$ cat src/rtl/serial_tx_pkg.sv
// Shared state encoding and defaults for the framed serial transmitter.
package serial_tx_pkg;

    typedef enum logic [1:0] {
        ST_IDLE  = 2'd0,
        ST_START = 2'd1,
        ST_DATA  = 2'd2
    } state_e;

    localparam logic [7:0] TRAIN_PATTERN_DEFAULT = 8'hA5;

endpackage

$ cat src/rtl/serial_tx_shifter.sv
// Load/shift register with bit counter for one frame's data bits, MSB first.
module serial_tx_shifter #(
    parameter int unsigned WIDTH = 8
) (
    input  logic             clk_i,
    input  logic             rstn_i,
    input  logic             load_i,
    input  logic             shift_i,
    input  logic [WIDTH-1:0] dat_i,
    output logic             msb_o,
    output logic             last_o,
    output logic             near_last_o
);

    localparam int unsigned CW = $clog2(WIDTH);

    logic [WIDTH-1:0] shreg_q;
    logic [CW-1:0]    cnt_q;

    always_ff @(posedge clk_i or negedge rstn_i) begin
        if (!rstn_i) begin
            shreg_q <= '0;
            cnt_q   <= '0;
        end else if (load_i) begin
            shreg_q <= dat_i;
            cnt_q   <= '0;
        end else if (shift_i) begin
            shreg_q <= {shreg_q[WIDTH-2:0], 1'b0};
            // Hold at the last bit so the counter never wraps.
            if (!last_o) begin
                cnt_q <= cnt_q + CW'(1);
            end
        end
    end

    assign msb_o       = shreg_q[WIDTH-1];
    assign last_o      = (cnt_q == CW'(WIDTH - 1));
    assign near_last_o = (cnt_q == CW'(WIDTH - 2));

endmodule

$ cat src/rtl/serial_tx_autoinv.sv
// Framed serial transmitter (start bit + WIDTH data bits MSB first) with output polarity
// inversion. Define SERIAL_TX_TRAIN_EN to add the train_i port and training frames.
module serial_tx_autoinv
    import serial_tx_pkg::*;
#(
    parameter int unsigned      WIDTH         = 8,
    parameter logic             INV           = 1'b0,
    parameter logic             IDLE_BIT      = 1'b0
`ifdef SERIAL_TX_TRAIN_EN
    ,
    parameter logic [WIDTH-1:0] TRAIN_PATTERN = WIDTH'(TRAIN_PATTERN_DEFAULT)
`endif
) (
    input  logic             clk_i,
    input  logic             rstn_i,
    input  logic [WIDTH-1:0] dat_i,
    input  logic             valid_i,
    output logic             ready_o,
    output logic             busy_o,
    output logic             ser_o
`ifdef SERIAL_TX_TRAIN_EN
    ,
    input  logic             train_i
`endif
);

    state_e           state_q, state_d;
    logic             slot, xfer_user, xfer_train, load, shift;
    logic             ready_d, ser_d;
    logic             msb, last, near_last;
    logic [WIDTH-1:0] load_dat;

    serial_tx_shifter #(
        .WIDTH (WIDTH)
    ) u_shifter (
        .clk_i       (clk_i),
        .rstn_i      (rstn_i),
        .load_i      (load),
        .shift_i     (shift),
        .dat_i       (load_dat),
        .msb_o       (msb),
        .last_o      (last),
        .near_last_o (near_last)
    );

    always_comb begin
        slot      = (state_q == ST_IDLE) || ((state_q == ST_DATA) && last);
        xfer_user = valid_i && ready_o;
`ifdef SERIAL_TX_TRAIN_EN
        // A word already offered via ready_o is honoured so it is never dropped.
        xfer_train = slot && train_i && !xfer_user;
        load_dat   = xfer_train ? TRAIN_PATTERN : dat_i;
`else
        xfer_train = 1'b0;
        load_dat   = dat_i;
`endif
        load  = xfer_user || xfer_train;
        shift = (state_q == ST_DATA) && !load;

        state_d = state_q;
        unique case (state_q)
            ST_IDLE:  state_d = load ? ST_START : ST_IDLE;
            ST_START: state_d = ST_DATA;
            ST_DATA:  if (last) state_d = load ? ST_START : ST_IDLE;
            default:  state_d = ST_IDLE;
        endcase

        ready_d = (state_d == ST_IDLE) || ((state_q == ST_DATA) && near_last);
`ifdef SERIAL_TX_TRAIN_EN
        ready_d = ready_d && !train_i;
`endif

        // Serial output follows the current state, one cycle behind the transfer edge.
        unique case (state_q)
            ST_START: ser_d = ~IDLE_BIT ^ INV;
            ST_DATA:  ser_d = msb ^ INV;
            default:  ser_d = IDLE_BIT ^ INV;
        endcase
    end

    always_ff @(posedge clk_i or negedge rstn_i) begin
        if (!rstn_i) begin
            state_q <= ST_IDLE;
            ready_o <= 1'b0;
            busy_o  <= 1'b0;
            ser_o   <= IDLE_BIT ^ INV;
        end else begin
            state_q <= state_d;
            ready_o <= ready_d;
            busy_o  <= (state_d != ST_IDLE);
            ser_o   <= ser_d;
        end
    end

endmodule

$ cat config.mk
export PLATFORM = asap7
export DESIGN_NAME = serial_tx_autoinv
export DESIGN_NICKNAME = d
export VERILOG_FILES = /design/src/rtl/serial_tx_pkg.sv /design/src/rtl/serial_tx_shifter.sv /design/src/rtl/serial_tx_autoinv.sv
export SDC_FILE = /design/constraint.sdc
export NUM_CORES = 1
export LEC_CHECK = 0
export ABC_AREA = 0
export BUFFER_PORTS_ARGS = -buffer_cell BUFx3_ASAP7_75t_R
export CORE_UTILIZATION = 56
export CORNER = TC
export DETAILED_ROUTE_END_ITERATION = 7
export GPL_TIMING_DRIVEN = 0
export HOLD_SLACK_MARGIN = 3.0
export PLACE_DENSITY = 0.79
export SYNTH_ARGS = -nofsm -noshare
export SYNTH_HDL_FRONTEND = slang
export SYNTH_SLANG_ARGS = --single-unit
$ cat constraint.sdc
# times in ps, capacitances in fF
create_clock -name clk_i -period 309 [get_ports clk_i]
set_clock_uncertainty 15 [all_clocks]
set_input_delay 15.45 -clock clk_i [delete_from_list [all_inputs] [get_ports clk_i]]
set_output_delay 15.45 -clock clk_i [all_outputs]
set_load 1 [all_outputs]
==> results.ini, run 1 <==
[run_status]
status=finished clean

[synth]
synth_cell_types=24
synth_area_per_cell_um2=0.1502
synth_seq_cells=16
synth-main-ff-cell=DFFASRHQNx1
seq_area_frac_synth=0.4488
synth_cells=90
synthArstFlopShare=1.000
synth_area_leader_cell=DFFASRHQNx1
synth_area_leaders=DFFASRHQNx1 45%, AO31x2 12%, AO21x1 6.5%
netlist_top_cells_count=16 x DFFASRHQNx1, 14 x INVx1, 10 x AO21x1
yosysWarningCount=1
synth.most_common_cell=DFFASRHQNx1
syn-cell-area_um2=13.52
synth_top_area_frac=0.4488

[min_path]
hp-class=primary input to asynchronous set/reset pin

[timing]
tns_ps=0
hold_viol=0
layout_min_cycle_time_ps=222.1
relSlewSlack=0.7826
worst_slack_ps=86.89
grt_setup_unrepaired=false
setup_viol=0
slew_violations=0
fmax_mhz=4502
tightest_slew_ps=69.56
final.period_utilization=0.7188
fin_hold_ws_ps=4.684

[critical_path]
critPathSlowestCell=DFFASRHQNx1
critPathLaunch=state_q[0]
cp_slowest_stage_delay_ps=83
critPathMaxFanout=10
worstRegToRegCells=4
crit_top_cell=BUFx2
crit_path_start_kind=flip-flop
path_cells=BUFx2 -> AO21x1 -> AO31x2 -> BUFx2
worstSetupPathType=flip-flop to flip-flop
r2r_start=state_q[0]
end_kind=flip-flop
cp.required_ps=323
crit_arrival_ps=236

[global_route]
grt_pass1_wl_um=437
track_usage=0.06915
grt-ovfl-total=0
grt_pass1_vias=1032
grt_max_degree=17

[clocking]
cts_tree=done
ctsLongestPathBuffers=2
htree_num_levels=1
ctsResizeCount=0
root_buffer=BUFx2
ctsHoldBuffers=28
clk_pin_slew_ps=26
cts.sinks=16
clk_latency_ps=42
cts_setup_buffers=0
cts_buffers=3

[floorplan]
die_x_um=6.912
die_h_um=6.912
io_pins=14
start_util=0.6059
num_rows=17
dieArea_um2=47.78
design.core.area_um2=22.31

[finish]
syn_to_final_growth_pct=37.32
num-nets-final=162
finish.utilization=0.8320
fillers=89
antenna_cells=0
drive_gt1_frac=0.4564

[route]
post-route-drc-count=0
drtAntennaViolNets=0
wl_per_cell_um=1.399
drt_iter0_markers=28
wirelength_um=256
firstDrtPassIters=2
vias_per_cell=5.836
num_vias=1068

[pwr]
switchingPower_uw=135.1
combinationalPowerShare=0.592
seq_power_share=0.334
p_sw_frac=0.3645
intPower_uw=235.5
peakVddDrop_mv=8.303
leakage_nw=12.23
powerDensity_nw_per_um2=19970
pwr-share-clk=0.074

[placement]
dp_hpwl_um=166.9
io_buffers=13
place_ws_ps=100.1
gp_congestion=0.4943

[job]
cap_viol_max_count=0

placed cells by master (no fill, tap or decap), types with 3 or more instances in the layout:
cell type	netlist	layout
AO21x1	10	10
DFFASRHQNx1	16	16
BUFx2	2	33
AND2x2	3	3
BUFx6f	3	3
AND3x1	8	8
INVx1	14	14
TIEHIx1	1	16
OR3x1	8	8
AO31x2	7	7
BUFx3	1	14
worst max-delay path: cells and delay by family (launching register included):
kind                   cells  cell delay (ps)
AOI/OAI and AO/OA          2               48
buffers and inverters      2               62
DFF                        1               83
per-stage QoR:
| step | instance area, um^2 | instances | total power [mW] |
|---|---|---|---|
| global placement | 16.30 | 152 | 0.3119 |
| detailed placement | 16.30 | 152 | 0.3150 |
| finish | 18.56 | 183 | 0.3707 |
| global route | 18.56 | 183 | 0.3824 |
| floorplan | 14.17 | 105 | 0.2864 |
| CTS | 18.56 | 183 | 0.3685 |
area by class of cell:
type | count | area [um^2] | area share
multi-input cells | 50 | 5.919 | 0.3189
plain buffers | 6 | 0.6707 | 0.03614
clock buffers | 3 | 0.2187 | 0.01178
flip-flops and latches | 16 | 6.065 | 0.3268
tie cells | 16 | 0.6998 | 0.03771
well taps | 34 | 0.9914 | 0.05342
repair buffers | 41 | 3.178 | 0.1712
inverters | 17 | 0.8165 | 0.04399
worst paths after layout:
| check | end | slack [ps] |
|---|---|---|
| max | u_shifter.shreg_q[3] | 87 |
| min | ready_o | 5 |
| max reg2reg | u_shifter.shreg_q[3] | 87 |
| min reg2reg | u_shifter.cnt_q[2] | 49 |
| max in group asynchronous | u_shifter.shreg_q[6] | 252 |
| min in group clk_i | u_shifter.cnt_q[2] | 9 |
layer usage:
layer / vias to the layer above / routed length, um / GRT usage
M2: 575 / 84 / 0.1379
M1: 414 / - / -
M3: 68 / 134 / 0.1489
M7: - / 0 / 0
M5: 0 / 11 / 0.02715
M4: 11 / 26 / 0.02230
M6: 0 / 0 / 0
sequential cells by signal, indices dropped and copies added, names as in the netlist:
name and flops:
u_shifter.cnt_q 3, state_q 2, busy_o 1, u_shifter.shreg_q 8
ser_o 1, ready_o 1
power by group through the flow:
stage / Sequential, mW / Combinational (mW) / Clock [mW]
floorplan: 0.123 / 0.163 / 0
global placement: 0.125 / 0.187 / 0
detailed placement: 0.126 / 0.189 / 0
CTS: 0.124 / 0.217 / 0.0280
global route: 0.126 / 0.227 / 0.0296
finish: 0.124 / 0.219 / 0.0275
logic make-up after synthesis:
group	count (synthesis)	synth area share
AOI/OAI and AO/OA	27	0.2816
and+or+nand+nor	23	0.1564
buffers and inverters	23	0.1100
DFF	16	0.4488
other	1	0.003236
Power figures use the tool's default switching activity.
==> run 2: changes to the inputs <==
ABC_AREA = 1   (was 0)
CORE_UTILIZATION = 51   (was 56)
PLACE_DENSITY = 0.76   (was 0.79)
clock period = 196 ps   (was 309 ps; I/O delays follow)
==> results.ini, run 2 <==
[finish]
antenna_cells=0  ; unchanged
largest_register_ffs=8  ; unchanged
fillers=112  ; +26%
drive_gt1_frac=0.4785  ; +0.02215
finalInstanceArea_um2=20.41  ; +10%
final_common_cell=BUFx2
num-nets-final=176  ; +8.6%
largest_registers=u_shifter.shreg_q: 8 flops, u_shifter.cnt_q: 3 flops, state_q: 2 flops
finish.utilization=0.7675  ; -0.06448
regMostFlops=u_shifter.shreg_q
final_cell_mix=26 x BUFx2, 22 x BUFx3, 16 x DFFASRHQNx1, 16 x TIEHIx1, 11 x NOR2x1
syn_to_final_growth_pct=45.53

[synth]
synth_seq_cells=16  ; unchanged
synth_area_per_cell_um2=0.1461  ; -2.7%
synth_top_area_frac=0.4324  ; -0.01633
yosysWarningCount=1  ; unchanged
synth_area_leaders=DFFASRHQNx1 43%, NAND2x2 9.4%, OAI21x1 8.3%
synth_cells=96  ; +6.7%
synth-main-ff-cell=DFFASRHQNx1
synthArstFlopShare=1.000  ; unchanged
netlist_top_cells_count=16 x DFFASRHQNx1, 13 x NOR2x1, 10 x INVx1, 10 x OAI21x1, 9 x NAND2x2
synth.most_common_cell=DFFASRHQNx1
seq_area_frac_synth=0.4324  ; -0.01633
synth_area_leader_cell=DFFASRHQNx1
synth_cell_types=22  ; -8.3%
syn-cell-area_um2=14.03  ; +3.8%

[placement]
io_buffers=12  ; -1
gp_congestion=0.4641  ; -6.1%
dp_hpwl_um=160.6  ; -3.8%
dpl-instance-area_um2=16.85  ; +3.4%

[critical_path]
end_kind=flip-flop
cp.required_ps=210  ; -113 ps
critPathMaxFanout=10  ; unchanged
worstSetupPathType=flip-flop to flip-flop
crit_path_start_kind=flip-flop
crit_arrival_ps=228  ; -9 ps

[route]
drt_iter0_markers=17  ; -39%
dr_wl_m3_um=126  ; -6.0%
num_vias=1051  ; -1.6%
drtAntennaViolNets=0  ; unchanged
post-route-drc-count=0  ; unchanged
m2Wirelength_um=83  ; -1.2%
firstDrtPassIters=2  ; unchanged
wl_m4_um=21  ; -19%
wl_per_cell_um=1.219  ; -13%
vias_per_cell=5.229  ; -10%
wirelength_um=245  ; -4.3%

[timing]
relSlewSlack=0.7822  ; about the same
hold_viol=0  ; unchanged
tns_ps=-173.6  ; -173.6 ps
layout_min_cycle_time_ps=213.6  ; -8.537 ps
final.period_utilization=1.090  ; +0.3709
fmax_mhz=4682  ; +4.0%
setup_viol=14  ; +14
fin_hold_ws_ps=9.090  ; +4.407 ps
slew_violations=0  ; unchanged
worst_slack_ps=-17.58  ; -104.5 ps
tightest_slew_ps=69.70  ; +0.1408 ps
grt_setup_unrepaired=true

[global_route]
grt-ovfl-total=0  ; unchanged
grt_max_degree=17  ; unchanged
grt_pass1_vias=1094  ; +6.0%
track_usage=0.06813  ; -0.001017
grt_pass1_wl_um=442  ; +1.1%

[pwr]
pwr-share-clk=0.071  ; -0.003
leakage_nw=14.48  ; +18%
switchingPower_uw=265.9  ; +97%
intPower_uw=344.9  ; +46%
seq_power_share=0.308  ; -0.026
p_sw_frac=0.4353  ; +0.07079
fin_total_pwr_uw=610.9  ; +65%
powerDensity_nw_per_um2=29930  ; +50%
peakVddDrop_mv=16.27  ; +96%
combinationalPowerShare=0.620  ; +0.028

[clocking]
cts_tree=done
cts_buffers=3  ; unchanged
clk_pin_slew_ps=26  ; about the same
ctsLongestPathBuffers=2  ; unchanged
cts.sinks=16  ; unchanged
htree_num_levels=1  ; unchanged
root_buffer=BUFx2
clk_latency_ps=43  ; about the same

[floorplan]
design.core.area_um2=26.59  ; +19%
num_rows=19  ; +2
io_pins=14  ; unchanged
die_h_um=7.244  ; +4.8%
dieArea_um2=52.48  ; +9.8%
start_util=0.5274  ; -0.07850
die_x_um=7.244  ; +4.8%

[job]
cap_viol_max_count=0  ; unchanged

[run_status]
violations=setup timing
status=complete, but fails checks

[min_path]
hp-class=primary input to flip-flop

## run 2: repair_timing
| action | CTS | global route |
|---|---|---|
| setup buffers | 12 | 1 |
| hold endpoints to repair | 25 | 1 |
| setup endpoints to repair | 14 | 14 |
| pin swaps | 7 | 2 |
| hold buffers | 22 | 1 |
| gates resized for setup | 9 | 0 |
| gates cloned | 1 | 0 |
## run 2: critical path: stages, from the launching register on
cell and delay, ps:
DFFASRHQNx1 80, NOR2x2 28, BUFx12f 26, OR3x1 34, NAND2x2 14
## run 2: path summary, 6_finish.rpt
path / start / end / slack [ps] / cells after the start
max: ready_o / u_shifter.shreg_q[2] / -18 / 4
min: valid_i / u_shifter.shreg_q[3] / 9 / 5
max reg2reg: ready_o / u_shifter.shreg_q[2] / -18 / 4
min reg2reg: u_shifter.shreg_q[0] / u_shifter.shreg_q[0] / 43 / 1
max in group asynchronous: rstn_i / u_shifter.cnt_q[1] / 129 / 5
min in group asynchronous: rstn_i / u_shifter.shreg_q[6] / 15 / 5
## run 2: layout make-up
type,count,area [um^2],area share
repair buffers,48,4.097,0.2007
plain buffers,3,0.4957,0.02429
multi-input cells,63,6.955,0.3407
well taps,38,1.108,0.05429
inverters,14,0.7727,0.03786
clock buffers,3,0.2187,0.01071
tie cells,16,0.6998,0.03429
flip-flops and latches,16,6.065,0.2971
## run 2: routing by layer
| metal | vias to the layer above | global-route usage | share of wire |
|---|---|---|---|
| M1 | 421 | - | - |
| M2 | 562 | 0.1353 | 0.34 |
| M3 | 49 | 0.1421 | 0.51 |
| M4 | 19 | 0.02031 | 0.086 |
| M5 | 0 | 0.03654 | 0.053 |
| M6 | 0 | 0 | 0 |
| M7 | - | 0 | 0 |
## run 2: kinds of logic (layout without fill, tap and decap cells)
kind of cell / after synthesis / in the layout / share of synthesized area
DFF: 16 / 16 / 0.4324
buffers and inverters: 17 / 68 / 0.08732
other: 1 / 16 / 0.003119
and+or+nand+nor: 45 / 46 / 0.3410
AOI/OAI and AO/OA: 17 / 17 / 0.1362
## run 2: metrics by stage
stage	instances	setup slack [ps]
after floorplan	111	-19.78
after global placement	161	-32.95
after detailed placement	161	-34.34
after CTS	199	-14.20
after global routing	201	-21.69
final	201	-17.58
## run 2: power by group through the flow
| stage | Combinational [mW] | Clock [mW] | Sequential (mW) |
|---|---|---|---|
| detailed placement | 0.288 | 0 | 0.195 |
| global placement | 0.285 | 0 | 0.194 |
| global route | 0.397 | 0.0483 | 0.191 |
| CTS | 0.376 | 0.0448 | 0.188 |
| floorplan | 0.250 | 0 | 0.191 |
| finish | 0.379 | 0.0437 | 0.188 |
